$ cat config.mk
export PLATFORM = ihp-sg13g2
export DESIGN_NAME = gray2rgb_frame_sequencer_flat
export DESIGN_NICKNAME = d
export VERILOG_FILES = /design/src/rtl/gray2rgb_frame_sequencer_pkg.sv /design/src/rtl/gray2rgb_frame_sequencer_if.sv /design/src/rtl/gray2rgb_frame_sequencer_fifo.sv /design/src/rtl/gray2rgb_frame_sequencer.sv /design/src/flat_wrapper.sv
export SDC_FILE = /design/constraint.sdc
export NUM_CORES = 1
export LEC_CHECK = 0
export BUFFER_PORTS_ARGS = -buffer_cell sg13g2_buf_2
export CORE_UTILIZATION = 61
export CTS_BUF_LIST = sg13g2_buf_8
export DETAILED_ROUTE_END_ITERATION = 16
export PLACE_DENSITY = 0.87
export SYNTH_ARGS = -nofsm -noshare
export SYNTH_HDL_FRONTEND = slang
export SYNTH_HIERARCHICAL = 1
export SYNTH_SLANG_ARGS = --single-unit
$ cat constraint.sdc
create_clock -name clk -period 2.82 [get_ports clk]
set_clock_uncertainty 0.2 [all_clocks]
set_input_delay 0.564 -clock clk [delete_from_list [all_inputs] [get_ports clk]]
set_output_delay 0.564 -clock clk [all_outputs]
set_load 0.02 [all_outputs]
$ cat src/rtl/gray2rgb_frame_sequencer_pkg.sv
// Shared types for the grayscale-to-RGB frame sequencer: FSM encoding and RGB packing.
// Latency: n/a (types and a pure helper function only).
// Backpressure: n/a.
package gray2rgb_frame_sequencer_pkg;

    typedef enum logic [1:0] {
        ST_IDLE  = 2'd0,
        ST_RUN   = 2'd1,
        ST_DRAIN = 2'd2,
        ST_DONE  = 2'd3
    } seq_state_t;

    localparam int PIX_W = 8;
    localparam int RGB_W = 3 * PIX_W;

    // Field order fixes the packing: red lands in the MSBs, blue in the LSBs.
    typedef struct packed {
        logic [PIX_W-1:0] red;
        logic [PIX_W-1:0] green;
        logic [PIX_W-1:0] blue;
    } rgb_t;

    function automatic rgb_t pack_rgb(input logic [PIX_W-1:0] r,
                                      input logic [PIX_W-1:0] g,
                                      input logic [PIX_W-1:0] b);
        rgb_t p;
        p.red   = r;
        p.green = g;
        p.blue  = b;
        return p;
    endfunction

endpackage

$ cat src/rtl/gray2rgb_frame_sequencer_if.sv
// Bus bundle between the sequencer, frame memory, converter and output memory.
// Latency: n/a (wires only).
// Backpressure: wr_ready from output memory; reads and converter are never stalled.
// master = sequencer side, slave = memory/converter side.
interface gray2rgb_frame_sequencer_if #(
    parameter int ADDR_W = 19
);
    logic              rd_en;
    logic [ADDR_W-1:0] rd_addr;
    logic [7:0]        rd_data;
    logic [7:0]        conv_gray;
    logic              conv_valid;
    logic [7:0]        conv_red;
    logic [7:0]        conv_green;
    logic [7:0]        conv_blue;
    logic              conv_done;
    logic              wr_en;
    logic [ADDR_W-1:0] wr_addr;
    logic [23:0]       wr_data;
    logic              wr_ready;

    modport master (
        output rd_en, rd_addr, conv_gray, conv_valid, wr_en, wr_addr, wr_data,
        input  rd_data, conv_red, conv_green, conv_blue, conv_done, wr_ready
    );

    modport slave (
        input  rd_en, rd_addr, conv_gray, conv_valid, wr_en, wr_addr, wr_data,
        output rd_data, conv_red, conv_green, conv_blue, conv_done, wr_ready
    );
endinterface

$ cat src/rtl/gray2rgb_frame_sequencer_fifo.sv
// Synchronous result FIFO holding converted RGB words until output memory accepts them.
// Latency: 1 cycle push-to-head (head read from the storage array, visible after the push edge).
// Backpressure: none internally; the caller's credit scheme keeps push off a full FIFO.
// Ports: clk/rst_n, push/push_dat in, pop in, head_dat/cnt/empty out.
module seq_result_fifo #(
    parameter  int W     = 24,
    parameter  int DEPTH = 4,
    localparam int PTR_W = (DEPTH > 1) ? $clog2(DEPTH) : 1,
    localparam int CNT_W = $clog2(DEPTH + 1)
) (
    input  logic             clk,
    input  logic             rst_n,
    input  logic             push,
    input  logic [W-1:0]     push_dat,
    input  logic             pop,
    output logic [W-1:0]     head_dat,
    output logic [CNT_W-1:0] cnt,
    output logic             empty
);
    logic [W-1:0]     mem [DEPTH];
    logic [PTR_W-1:0] wr_ptr;
    logic [PTR_W-1:0] rd_ptr;
    logic             full;

    function automatic logic [PTR_W-1:0] ptr_inc(input logic [PTR_W-1:0] p);
        return (p == PTR_W'(DEPTH - 1)) ? '0 : p + 1'b1;
    endfunction

    always_ff @(posedge clk) begin
        if (push) begin
            mem[wr_ptr] <= push_dat;
        end
    end

    always_ff @(posedge clk or negedge rst_n) begin
        if (!rst_n) begin
            wr_ptr <= '0;
            rd_ptr <= '0;
            cnt    <= '0;
        end else begin
            if (push) wr_ptr <= ptr_inc(wr_ptr);
            if (pop)  rd_ptr <= ptr_inc(rd_ptr);
            case ({push, pop})
                2'b10:   cnt <= cnt + 1'b1;
                2'b01:   cnt <= cnt - 1'b1;
                default: cnt <= cnt;
            endcase
        end
    end

    assign head_dat = mem[rd_ptr];
    assign empty    = (cnt == '0);
    assign full     = (cnt == CNT_W'(DEPTH));

    a_no_overflow:  assert property (@(posedge clk) disable iff (!rst_n) !(push && full));
    a_no_underflow: assert property (@(posedge clk) disable iff (!rst_n) !(pop && empty));

endmodule

$ cat src/rtl/gray2rgb_frame_sequencer.sv
// Frame controller: streams IMG_W*IMG_H gray pixels through the converter into output memory.
// Latency: first write RD_LAT+CONV_LAT+1 cycles after first read; 1 pixel/cycle when wr_ready held.
// Backpressure: wr_ready stalls the result FIFO; reads stop once inflight+FIFO occupancy hits FIFO_D.
// Ports: clk/rst_n, start_i/busy_o/frame_done_o control, bus (master) to memories and converter.
module gray2rgb_frame_sequencer
    import gray2rgb_frame_sequencer_pkg::*;
#(
    parameter int IMG_W    = 640,
    parameter int IMG_H    = 480,
    parameter int ADDR_W   = 19,
    parameter int RD_LAT   = 1,
    parameter int CONV_LAT = 1,
    parameter int FIFO_D   = 4
) (
    input  logic                       clk,
    input  logic                       rst_n,
    input  logic                       start_i,
    output logic                       busy_o,
    output logic                       frame_done_o,
    gray2rgb_frame_sequencer_if.master bus
);
    localparam int N     = IMG_W * IMG_H;
    localparam int CNT_W = ADDR_W + 1;
    localparam int CR_W  = $clog2(FIFO_D + 1);
    localparam logic [CNT_W-1:0] N_CNT = CNT_W'(N);

    seq_state_t       state_q, state_d;
    logic [CNT_W-1:0] rd_cnt, wr_cnt;
    logic [CR_W-1:0]  inflight, fifo_cnt;
    logic [CR_W:0]    credits_used;
    logic [RD_LAT-1:0] vld_sr;
    logic             in_frame, issue, push, pop, fifo_empty;
    rgb_t             head;

    // FSM: state register
    always_ff @(posedge clk or negedge rst_n) begin
        if (!rst_n) state_q <= ST_IDLE;
        else        state_q <= state_d;
    end

    // FSM: next state
    always_comb begin
        state_d = state_q;
        case (state_q)
            ST_IDLE:  if (start_i)         state_d = ST_RUN;
            ST_RUN:   if (rd_cnt == N_CNT) state_d = ST_DRAIN;
            ST_DRAIN: if (wr_cnt == N_CNT) state_d = ST_DONE;
            default:                       state_d = ST_IDLE;
        endcase
    end

    // FSM: outputs. busy drops in the same cycle frame_done pulses.
    always_comb begin
        in_frame     = (state_q == ST_RUN) || (state_q == ST_DRAIN);
        busy_o       = in_frame;
        frame_done_o = (state_q == ST_DONE);
    end

    // A read may only be issued if its result is guaranteed a FIFO slot, so the
    // FIFO never needs to push back on the converter.
    assign credits_used = {1'b0, inflight} + {1'b0, fifo_cnt};
    assign issue = (state_q == ST_RUN) && (rd_cnt < N_CNT)
                && (credits_used < (CR_W + 1)'(FIFO_D));
    assign push  = bus.conv_done && in_frame;
    assign pop   = bus.wr_en && bus.wr_ready;

    always_ff @(posedge clk or negedge rst_n) begin
        if (!rst_n) begin
            rd_cnt   <= '0;
            wr_cnt   <= '0;
            inflight <= '0;
        end else if ((state_q == ST_IDLE) && start_i) begin
            rd_cnt   <= '0;
            wr_cnt   <= '0;
            inflight <= '0;
        end else begin
            if (issue) rd_cnt <= rd_cnt + 1'b1;
            if (pop)   wr_cnt <= wr_cnt + 1'b1;
            case ({issue, push})
                2'b10:   inflight <= inflight + 1'b1;
                2'b01:   inflight <= inflight - 1'b1;
                default: inflight <= inflight;
            endcase
        end
    end

    // Read strobe delayed by the memory latency marks the cycle rd_data is valid.
    always_ff @(posedge clk or negedge rst_n) begin
        if (!rst_n) begin
            vld_sr <= '0;
        end else begin
            vld_sr[0] <= issue;
            for (int i = 1; i < RD_LAT; i++) vld_sr[i] <= vld_sr[i-1];
        end
    end

    // Memory data is forwarded in its valid cycle without another register so the
    // first write lands RD_LAT+CONV_LAT+1 cycles after the first read.
    assign bus.conv_valid = vld_sr[RD_LAT-1];
    assign bus.conv_gray  = bus.conv_valid ? bus.rd_data : 8'd0;
    assign bus.rd_en      = issue;
    assign bus.rd_addr    = issue ? rd_cnt[ADDR_W-1:0] : '0;

    seq_result_fifo #(
        .W     (RGB_W),
        .DEPTH (FIFO_D)
    ) u_fifo (
        .clk      (clk),
        .rst_n    (rst_n),
        .push     (push),
        .push_dat (pack_rgb(bus.conv_red, bus.conv_green, bus.conv_blue)),
        .pop      (pop),
        .head_dat (head),
        .cnt      (fifo_cnt),
        .empty    (fifo_empty)
    );

    assign bus.wr_en   = !fifo_empty;
    assign bus.wr_addr = bus.wr_en ? wr_cnt[ADDR_W-1:0] : '0;
    assign bus.wr_data = bus.wr_en ? head : '0;

    a_fifo_depth: assert property (@(posedge clk) FIFO_D >= RD_LAT + CONV_LAT + 1);

endmodule

$ cat src/flat_wrapper.sv
// flat-port wrapper written by rule: the top's interface ports become plain ports
module gray2rgb_frame_sequencer_flat import gray2rgb_frame_sequencer_pkg::*;
#(
    parameter int IMG_W    = 640,
    parameter int IMG_H    = 480,
    parameter int ADDR_W   = 19,
    parameter int RD_LAT   = 1,
    parameter int CONV_LAT = 1,
    parameter int FIFO_D   = 4
)
  (clk, rst_n, start_i, busy_o, frame_done_o, bus_rd_en, bus_rd_addr, bus_conv_gray, bus_conv_valid, bus_wr_en, bus_wr_addr, bus_wr_data, bus_rd_data, bus_conv_red, bus_conv_green, bus_conv_blue, bus_conv_done, bus_wr_ready);
  gray2rgb_frame_sequencer_if #(.ADDR_W(ADDR_W)) bus_i ();
  input  logic clk;
  input  logic rst_n;
  input  logic start_i;
  output logic busy_o;
  output logic frame_done_o;
  output wire logic [$bits(bus_i.rd_en)-1:0] bus_rd_en;
  output wire logic [$bits(bus_i.rd_addr)-1:0] bus_rd_addr;
  output wire logic [$bits(bus_i.conv_gray)-1:0] bus_conv_gray;
  output wire logic [$bits(bus_i.conv_valid)-1:0] bus_conv_valid;
  output wire logic [$bits(bus_i.wr_en)-1:0] bus_wr_en;
  output wire logic [$bits(bus_i.wr_addr)-1:0] bus_wr_addr;
  output wire logic [$bits(bus_i.wr_data)-1:0] bus_wr_data;
  input wire logic [$bits(bus_i.rd_data)-1:0] bus_rd_data;
  input wire logic [$bits(bus_i.conv_red)-1:0] bus_conv_red;
  input wire logic [$bits(bus_i.conv_green)-1:0] bus_conv_green;
  input wire logic [$bits(bus_i.conv_blue)-1:0] bus_conv_blue;
  input wire logic [$bits(bus_i.conv_done)-1:0] bus_conv_done;
  input wire logic [$bits(bus_i.wr_ready)-1:0] bus_wr_ready;
  assign bus_rd_en = bus_i.rd_en;
  assign bus_rd_addr = bus_i.rd_addr;
  assign bus_conv_gray = bus_i.conv_gray;
  assign bus_conv_valid = bus_i.conv_valid;
  assign bus_wr_en = bus_i.wr_en;
  assign bus_wr_addr = bus_i.wr_addr;
  assign bus_wr_data = bus_i.wr_data;
  assign bus_i.rd_data = bus_rd_data;
  assign bus_i.conv_red = bus_conv_red;
  assign bus_i.conv_green = bus_conv_green;
  assign bus_i.conv_blue = bus_conv_blue;
  assign bus_i.conv_done = bus_conv_done;
  assign bus_i.wr_ready = bus_wr_ready;
  gray2rgb_frame_sequencer #(.IMG_W(IMG_W), .IMG_H(IMG_H), .ADDR_W(ADDR_W), .RD_LAT(RD_LAT), .CONV_LAT(CONV_LAT), .FIFO_D(FIFO_D)) u_core (.clk(clk), .rst_n(rst_n), .start_i(start_i), .busy_o(busy_o), .frame_done_o(frame_done_o), .bus(bus_i));
endmodule
After elaboration in Yosys (flattened, before gate mapping)
Memories as Yosys holds them, arrays and structs flattened.
Index checks and enable logic that the tools add are counted.
{"block": "classes", "reduce_logical": 14, "n_eq_ne": 14, "order_cmp": 2, "n_mux": 19, "add_sub_neg": 9}
{"operator": "20-bit two-way mux", "count": 4}
{"operator": "20-bit by 1-bit adder with 20-bit output, second input constant", "count": 2}
{"operator": "20-bit by 19-bit == test with 1-bit output, second input constant", "count": 2}
{"operator": "19-bit two-way mux", "count": 2}
{"operator": "24-bit two-way mux", "count": 1}
{"operator": "20-bit by 19-bit less-than comparator with 1-bit output, second input constant", "count": 1}
{"operator": "2-bit == test, second input constant", "count": 6}
{"operator": "3-bit one-hot mux with 2 select lines", "count": 2}
{"operator": "2-bit two-way mux", "count": 5}
{"operator": "8-bit two-way mux", "count": 1}
{"operator": "3-bit by 1-bit adder with 3-bit output, second input constant", "count": 2}
{"operator": "2-bit by 1-bit == test with 1-bit output, second input constant", "count": 3}
{"operator": "2-bit one-hot mux with 3 select lines", "count": 1}
{"operator": "2-bit nonzero test", "count": 3}
{"operator": "3-bit by 1-bit subtractor with 3-bit output, second input constant", "count": 2}
{"operator": "1-bit logical AND", "count": 5}
{"operator": "2-bit by 1-bit adder with 2-bit output, second input constant", "count": 2}
{"operator": "3-bit by 3-bit adder with 4-bit output", "count": 1}
{"operator": "4-bit by 3-bit less-than comparator with 1-bit output, second input constant", "count": 1}
{"operator": "2-bit by 1-bit != test with 1-bit output, second input constant", "count": 2}
{"operator": "3-bit zero test", "count": 1}
{"operator": "3-bit two-way mux", "count": 1}
{"operator": "3-bit AND reduction", "count": 1}
{"operator": "3-bit nonzero test", "count": 1}
{"operator": "other kinds (5)", "count": 6}
{"block": "word_totals", "mem_bits_rw": 96, "word_cells": 67, "input_bits": 37, "mem_count": 1, "reg_bits": 53, "output_inout_bits": 75}
{"name": "u_core.u_fifo.mem", "words": 4, "word_bits": 24, "read_ports": 1, "rd_ports_with_merged_regs": 0, "write_ports": 1, "line": "gray2rgb_frame_sequencer_fifo.sv:20", "rtl": "logic [W-1:0] mem [DEPTH];"}

Longest topological paths before layout
Gate-level depths: netlist of the first run.
{"block": "logic_depth", "ltp_word": 6, "mapped_depth": 9, "depth_no_buf": 6}

By module
Netlist of the first run, hierarchy kept.
{"mod": "seq_result_fifo", "area_each_um2": 8257.3, "cells_each": 265, "instances": 1, "seq_area_each_um2": 5045.8}
{"mod": "gray2rgb_frame_sequencer", "area_each_um2": 5151.1, "cells_each": 344, "instances": 1, "seq_area_each_um2": 2253.5}

Worst setup path after synthesis of the first run
Ideal clock, no wire load.
{"block": "synth_path", "path_type": "reg2out", "startpoint": "reg u_core.u_fifo.cnt[1]", "endpoint": "out bus_rd_addr[10]", "t_required_ns": 2.056, "path_stages_with_launch": 7, "t_arrival_ns": 1.149, "path_slack_ns": 0.907, "cell_sequence": "dfrbpq_1 a21oi_1 nand4_1 buf_2 nor3_2 buf_1 and2_1"}
{"block": "synth_between", "elab_chain_len": 4}
{"element": "start, declared", "line": "gray2rgb_frame_sequencer_fifo.sv:17", "rtl": "output logic [CNT_W-1:0] cnt,"}
{"element": "start signal, assigned", "line": "gray2rgb_frame_sequencer_fifo.sv:44", "rtl": "2'b10: cnt <= cnt + 1'b1;"}
{"element": "start signal, assigned", "line": "gray2rgb_frame_sequencer_fifo.sv:45", "rtl": "2'b01: cnt <= cnt - 1'b1;"}
{"element": "start signal, assigned", "line": "gray2rgb_frame_sequencer_fifo.sv:46", "rtl": "default: cnt <= cnt;"}
{"element": "3-bit by 3-bit adder with 4-bit output", "line": "gray2rgb_frame_sequencer.sv:61", "rtl": "assign credits_used = {1'b0, inflight} + {1'b0, fifo_cnt};"}
{"element": "4-bit by 3-bit less-than comparator with 1-bit output", "line": "gray2rgb_frame_sequencer.sv:63", "rtl": "&& (credits_used < (CR_W + 1)'(FIFO_D));"}
{"element": "1-bit logical AND", "line": "gray2rgb_frame_sequencer.sv:63"}
{"element": "via bus_rd_en", "line": "flat_wrapper.sv:18", "rtl": "output wire logic [$bits(bus_i.rd_en)-1:0] bus_rd_en;"}
{"element": "19-bit two-way mux", "line": "gray2rgb_frame_sequencer.sv:102", "rtl": "assign bus.rd_addr = issue ? rd_cnt[ADDR_W-1:0] : '0;"}
{"element": "end, declared", "line": "flat_wrapper.sv:19", "rtl": "output wire logic [$bits(bus_i.rd_addr)-1:0] bus_rd_addr;"}
The timed path passes the listed nets, and every way through them passes these cells.

Worst setup path after layout of the first run
{"block": "layout_path", "startpoint": "reg u_core.rd_cnt[12]", "endpoint": "out bus_rd_addr[16]"}
{"block": "layout_between", "elab_chain_len": 4}
{"element": "start, declared", "line": "gray2rgb_frame_sequencer.sv:28", "rtl": "logic [CNT_W-1:0] rd_cnt, wr_cnt;"}
{"element": "start signal, assigned", "line": "gray2rgb_frame_sequencer.sv:77", "rtl": "if (issue) rd_cnt <= rd_cnt + 1'b1;"}
{"element": "20-bit by 19-bit less-than comparator with 1-bit output", "line": "gray2rgb_frame_sequencer.sv:62", "rtl": "assign issue = (state_q == ST_RUN) && (rd_cnt < N_CNT)"}
{"element": "1-bit logical AND", "line": "gray2rgb_frame_sequencer.sv:62"}
{"element": "1-bit logical AND", "line": "gray2rgb_frame_sequencer.sv:63"}
{"element": "19-bit two-way mux", "line": "gray2rgb_frame_sequencer.sv:102"}
Every way passes these cells.

==> flow_metrics.py, run 1 <==
metrics = {
    "run_status": {
        "outcome": "finished with violations",
        "violations": "fanout limit",
    },
    "sta": {
        "relSlewSlack_pct": 77.8,
        "tightest_slew_ns": 0.556,
        "rsz0062_at_grt": "false",
        "slew_violations": 0,
        "fmax_mhz": 389,
        "period_minus_slack_ns": 2.57,
        "drv_fanout": 1,
        "hold_viol_final": 0,
        "finalSetupViolCount": 0,
        "fin_tns_setup_ns": 0,
        "setup_slack_ns": 0.252,
        "fin_crit_sh_pct": 91.0,
    },
    "hold_path": {
        "hp-start": "u_core/rd_cnt[19]$_DFFE_PN0P_",
        "hold_end": "u_core/rd_cnt[19]$_DFFE_PN0P_",
        "whs_path_depth": 1,
        "hold_class": "flop to flop",
    },
    "setup_path": {
        "crit_arrival_ns": 1.80,
        "rr_startpoint": "u_core/state_q[0]$_DFFE_PN0P_",
        "cp-end-kind": "output port",
        "rr_worst_depth": 7,
        "critPathKind": "flop to output port",
        "slowest_stage": "a221oi_1",
        "reg2reg_slack_ns": 0.77,
        "required_ns": 2.06,
        "worst_path_largest_cell_delay_ns": 0.41,
        "path_cells": "nand2_1 -> a221oi_1 -> nor3_2 -> buf_1 -> buf_1 -> and2_1 -> buf_2",
        "worst_path_most_repeated_cell": "buf_1",
        "r2r_end": "u_core/u_fifo/mem[0][3]$_DFFE_PP_",
        "startpoint_type": "flop",
        "cp_max_fo": 8,
    },
    "place": {
        "place_hpwl_mm": 18.6,
        "numPortBuffers": 111,
        "pre_cts_slack_ns": 0.563,
        "place_congestion": 0.502,
    },
    "synthesis": {
        "synth_most_common_cell": "dfrbpq_1",
        "ys_ff_latch": 149,
        "synth.distinct_cells": 37,
        "ys_warn_count": 5,
        "synthTopCellsByArea": "dfrbpq_1 54%, mux2_1 13%, mux4_1 6.8%, nor2b_1 3.2%, and2_1 2.2%",
        "yosysTopAreaCell": "dfrbpq_1",
        "synthCells": 609,
        "syn_area_sq_mm": 0.0134,
        "seq_area_frac_synth_pct": 54.4,
        "yosysTopAreaCellShare_pct": 54.4,
        "synth_common_cells": "149 x dfrbpq_1, 99 x mux2_1, 47 x nor2b_1",
        "ys.flop_type": "dfrbpq_1",
        "syn_area_per_cell_sq_um": 22.0,
    },
    "floorplanning": {
        "fp.dieH_um": 183,
        "die_w_um": 183,
        "num_tap_cells": 0,
        "pin_count": 112,
        "initial_utilization_pct": 63.1,
        "core_area_sq_mm": 0.0212,
        "die_area_sq_mm": 0.0336,
        "rows": 38,
    },
    "clocking": {
        "holdBufCountCts": 0,
        "root_buffer": "buf_8",
        "h-tree-depth": 5,
        "path_clk_slew_ns": 0.03,
        "cts_buffer_depth": 3,
        "cts_tree": "built",
        "clock-sinks": 149,
        "numCtsBuffers": 49,
        "post_cts_resized": 0,
        "worstSkewPairLatency_ns": 0.30,
        "post-cts-setup-buffers": 0,
    },
    "drt": {
        "drtIter0Drc": 305,
        "drcViolationCount": 0,
        "postRouteAntennaNets": 0,
        "first_pass_iters": 4,
        "routed_wirelength_mm": 25.4,
        "vias": 5355,
        "wl_metal3_mm": 10.6,
        "wl_metal2_mm": 14.1,
        "wl_per_cell_um": 28.5,
        "wl_metal4_um": 698,
        "vias_per_cell": 6.01,
    },
    "global_routing": {
        "grt_pass1_vias": 5676,
        "grt_pass1_wl_mm": 39.9,
        "grt.overflow.total": 0,
        "grtUsageTotal_pct": 10.3,
        "grt_max_degree": 17,
        "antenna_found_initial": 0,
    },
    "final_layout": {
        "antenna_cells": 0,
        "nNetsFinal": 919,
        "drive_gt1_share_pct": 19.2,
        "area_delta_synth_final_pct": 21.4,
    },
    "power": {
        "peakVddDrop_mv": 4.80,
        "power.density_mw_per_mm2": 565,
        "p_total_mw": 9.21,
        "leakagePower_nw": 434,
    },
    "job": {
        "cap_violations": 0,
    },
}
power by group:
group / switching (mW) / internal (mW)
combinational: 1.23 / 1.53
sequential: 0.431 / 4.07
clock: 0.668 / 1.28
sequential cells by signal, indices dropped and copies added, names as in the netlist:
register	count
u_core/inflight	3
u_core/u_fifo/wr_ptr	2
u_core/wr_cnt	20
u_core/state_q	2
u_core/u_fifo/mem	96
u_core/rd_cnt	20
u_core/bus.conv_valid	1
u_core/u_fifo/rd_ptr	2
u_core/u_fifo/cnt	3
metrics by stage:
step | hold WS [ns] | util (%) | area [sq um] | cells
2_1_floorplan | 0.0679 | - | 14100 | 704
3_3_place_gp | 0.0837 | 70.9 | 15100 | 830
3_5_place_dp | 0.0811 | 70.9 | 15100 | 830
4_1_cts | 0.0895 | 76.6 | 16300 | 890
5_1_grt | 0.111 | 76.7 | 16300 | 891
6_report | 0.0931 | 76.7 | 16300 | 891
final cells by class:
class | instances | area (sq um)
clock buffer | 49 | 1160
timing repair buffer | 160 | 1360
sequential | 149 | 7300
multi-input combinational | 409 | 5600
clock inverter | 11 | 59.9
fill | 817 | 4950
tie | 96 | 697
inverter | 17 | 105
cell usage in the layout (no fill, tap or decap), types with 2 or more instances in the layout:
master / netlist / layout
dfrbpq_1: 149 / 149
buf_2: 11 / 111
mux2_1: 99 / 99
tiehi: 1 / 96
buf_8: 4 / 49
buf_1: 13 / 49
nor2b_1: 47 / 47
nor2_1: 39 / 39
and2_1: 33 / 33
inv_1: 16 / 27
mux4_1: 24 / 24
nand3_1: 21 / 21
nand2_1: 20 / 20
xor2_1: 19 / 19
o21ai_1: 16 / 16
xnor2_1: 16 / 16
a21oi_1: 13 / 13
nor4_1: 10 / 10
nand4_1: 9 / 9
nand3b_1: 9 / 9
or3_1: 6 / 6
nor3_1: 5 / 5
nor3_2: 4 / 4
mux2_2: 4 / 4
nand2b_1: 3 / 3
and4_1: 3 / 3
a21o_1: 2 / 2
worst max path at each step:
stage                     depth (start not counted)                              from  slack (ns)              end
after CTS                                         7  u_core/u_fifo/cnt[1]$_DFFE_PN0P_        0.20  bus_rd_addr[16]
after global routing                              7     u_core/rd_cnt[12]$_DFFE_PN0P_        0.03  bus_rd_addr[16]
after floorplan                                   6  u_core/u_fifo/cnt[1]$_DFFE_PN0P_        0.91  bus_rd_addr[10]
after global placement                            7  u_core/u_fifo/cnt[1]$_DFFE_PN0P_        0.65  bus_rd_addr[10]
final                                             7     u_core/rd_cnt[12]$_DFFE_PN0P_        0.25  bus_rd_addr[16]
after detailed placement                          7  u_core/u_fifo/cnt[1]$_DFFE_PN0P_        0.56  bus_rd_addr[12]
layer usage:
| metal | global-route usage, % | vias up | part of all wire (%) |
|---|---|---|---|
| Metal1 | - | 2742 | - |
| Metal4 | 0.0935 | 0 | 2.7 |
| Metal5 | 0 | - | 0 |
| Metal2 | 27.6 | 2502 | 55 |
| Metal3 | 14.9 | 111 | 42 |
critical path: cells and delay by family, from the launching register on:
family	cells	cell delay, ns
AOI/OAI and AO/OA	1	0.41
buffers and inverters	3	0.43
DFF	1	0.25
and+or+nand+nor	3	0.42
cell families (layout without fill, tap and decap cells):
| kind of cell | Yosys count | in the layout | synth area share, % |
|---|---|---|---|
| compound gates | 33 | 33 | 2.34 |
| xor+xnor | 35 | 35 | 3.79 |
| buf+inv | 50 | 237 | 3.71 |
| flops | 149 | 149 | 54.4 |
| mux | 127 | 127 | 20.8 |
| other cells | 1 | 96 | 0.0541 |
| simple gates | 214 | 214 | 14.9 |
No activity file was read; power rests on OpenSTA's default activity.
==> run 2, diff against run 1 <==
BUFFER_PORTS_ARGS = -buffer_cell sg13g2_buf_1   (was -buffer_cell sg13g2_buf_2)
CORE_UTILIZATION = 26   (was 61)
MAX_ROUTING_LAYER = Metal4   (was not set)
PLACE_DENSITY = not set   (was 0.87)
==> flow_metrics.py, run 2 (synthesis results as in run 1) <==
metrics = {
    "drt": {
        "postRouteAntennaNets": 0,
        "first_pass_iters": 6,
        "routed_wirelength_mm": 24.9,
        "wl_per_cell_um": 27.8,
        "vias_per_cell": 5.64,
        "drtIter0Drc": 166,
        "vias": 5041,
        "drcViolationCount": 0,
    },
    "hold_path": {
        "hold_class": "flop to flop",
    },
    "clocking": {
        "holdBufCountCts": 0,
        "clock-sinks": 149,
        "root_buffer": "buf_8",
        "path_clk_slew_ns": 0.03,
        "numCtsBuffers": 49,
        "worstSkewPairLatency_ns": 0.30,
        "post-cts-setup-buffers": 0,
        "cts_tree": "built",
        "cts_buffer_depth": 3,
        "post_cts_resized": 0,
        "h-tree-depth": 5,
    },
    "place": {
        "dp_cells": 834,
        "pre_cts_slack_ns": 0.470,
        "place_congestion": 0.609,
        "place_hpwl_mm": 18.6,
        "numPortBuffers": 111,
    },
    "setup_path": {
        "required_ns": 2.06,
        "cp-end-kind": "output port",
        "crit_arrival_ns": 1.81,
        "cp_max_fo": 8,
        "critPathKind": "flop to output port",
        "startpoint_type": "flop",
    },
    "power": {
        "power.share.clock_pct": 21.8,
        "pwr-share-seq_pct": 49.3,
        "leakagePower_nw": 2240,
        "peakVddDrop_mv": 5.02,
        "p_sw_share_pct": 25.3,
        "switching_power_mw": 2.30,
        "power.density_mw_per_mm2": 563,
        "p_int_mw": 6.78,
        "p_comb_share_pct": 28.9,
    },
    "global_routing": {
        "grt.overflow.total": 0,
        "grt_max_degree": 17,
        "grt_pass1_wl_mm": 38.6,
        "grt_pass1_vias": 5490,
        "grtUsageTotal_pct": 6.67,
        "antenna_found_initial": 0,
    },
    "final_layout": {
        "fin_cells": 894,
        "final_cell_mix": "156 x buf_1, 149 x dfrbpq_1, 99 x mux2_1",
        "nNetsFinal": 922,
        "largest_reg_flops": 96,
        "largest-register": "u_core/u_fifo/mem",
        "final_common_cell": "buf_1",
        "top_regs": "u_core/u_fifo/mem x96, u_core/rd_cnt x20, u_core/wr_cnt x20",
        "antenna_cells": 0,
        "drive_gt1_share_pct": 7.49,
        "n_fill_cell": 3271,
        "area_delta_synth_final_pct": 20.4,
    },
    "sta": {
        "slew_violations": 0,
        "drv_fanout": 1,
        "fin_crit_sh_pct": 91.2,
        "hold_viol_final": 0,
        "fin_tns_setup_ns": 0,
        "relSlewSlack_pct": 82.5,
        "tightest_slew_ns": 0.439,
        "setup_slack_ns": 0.249,
        "rsz0062_at_grt": "false",
        "period_minus_slack_ns": 2.57,
        "finalSetupViolCount": 0,
        "fmax_mhz": 389,
    },
    "floorplanning": {
        "num_tap_cells": 0,
        "rows": 59,
        "pin_count": 112,
        "die_w_um": 262,
        "die_area_sq_mm": 0.0687,
        "core_area_sq_mm": 0.0505,
        "initial_utilization_pct": 26.5,
        "fp.dieH_um": 262,
    },
    "run_status": {
        "outcome": "finished with violations",
        "violations": "fanout limit",
    },
    "job": {
        "cap_violations": 0,
    },
}
[run 2: path summary, 6_finish.rpt]
| path | slack [ns] | cells past startpoint | start | endpoint |
|---|---|---|---|---|
| worst max-delay path | 0.25 | 7 | u_core/u_fifo/cnt[1]$_DFFE_PN0P_ | bus_rd_addr[13] |
| worst min-delay path | 0.09 | 1 | u_core/u_fifo/cnt[2]$_DFFE_PN0P_ | u_core/u_fifo/cnt[2]$_DFFE_PN0P_ |
| worst max register to register | 0.70 | 8 | u_core/state_q[1]$_DFFE_PN0P_ | u_core/u_fifo/mem[0][2]$_DFFE_PP_ |
| worst min register to register | 0.09 | 1 | u_core/u_fifo/cnt[2]$_DFFE_PN0P_ | u_core/u_fifo/cnt[2]$_DFFE_PN0P_ |
| max in group asynchronous | 1.52 | 3 | rst_n | u_core/wr_cnt[4]$_DFFE_PN0P_ |
| min in group asynchronous | 0.58 | 2 | rst_n | u_core/state_q[1]$_DFFE_PN0P_ |
[run 2: routing by layer]
layer / track usage [%] / wire length, um / part of all wire [%]
Metal3: 7.89 / 11400 / 46
Metal4: 0 / 139 / 0.56
Metal2: 11.8 / 13300 / 53
Metal5: - / 0 / 0
[run 2: power groups by stage]
stage	clock network, mW	logic, mW	registers [mW]
final	1.98	2.63	4.48
after global routing	2.11	2.87	4.57
after detailed placement	0	2.66	4.52
after global placement	0	2.64	4.50
after CTS	2.01	2.68	4.49
after floorplan	0	2.07	4.34
[run 2: worst max-delay path, cell delays in order, from the launching register on]
cell and delay [ns]:
dfrbpq_1 0.23, a21oi_1 0.10, nand4_1 0.34, nor3_2 0.24, buf_1 0.18, buf_1 0.17
and2_1 0.12, buf_1 0.13
[run 2: through the flow]
step	util (%)	hold slack [ns]	power (mW)	area, sq um
floorplan	-	0.0679	6.41	14100
global placement	29.5	0.0862	7.13	14900
detailed placement	29.5	0.0904	7.18	14900
CTS	31.9	0.0996	9.19	16100
global route	31.9	0.111	9.55	16100
finish	31.9	0.0933	9.09	16100
[run 2: area by class of cell]
cell class	instances	area, sq um	share of cell area [%]
Tie cell	96	697	4.32
Sequential cell	149	7300	45.2
Clock buffer	49	1160	7.16
Multi-Input combinational cell	409	5600	34.7
Clock inverter	11	59.9	0.371
Timing Repair Buffer	163	1220	7.53
Inverter	17	105	0.652
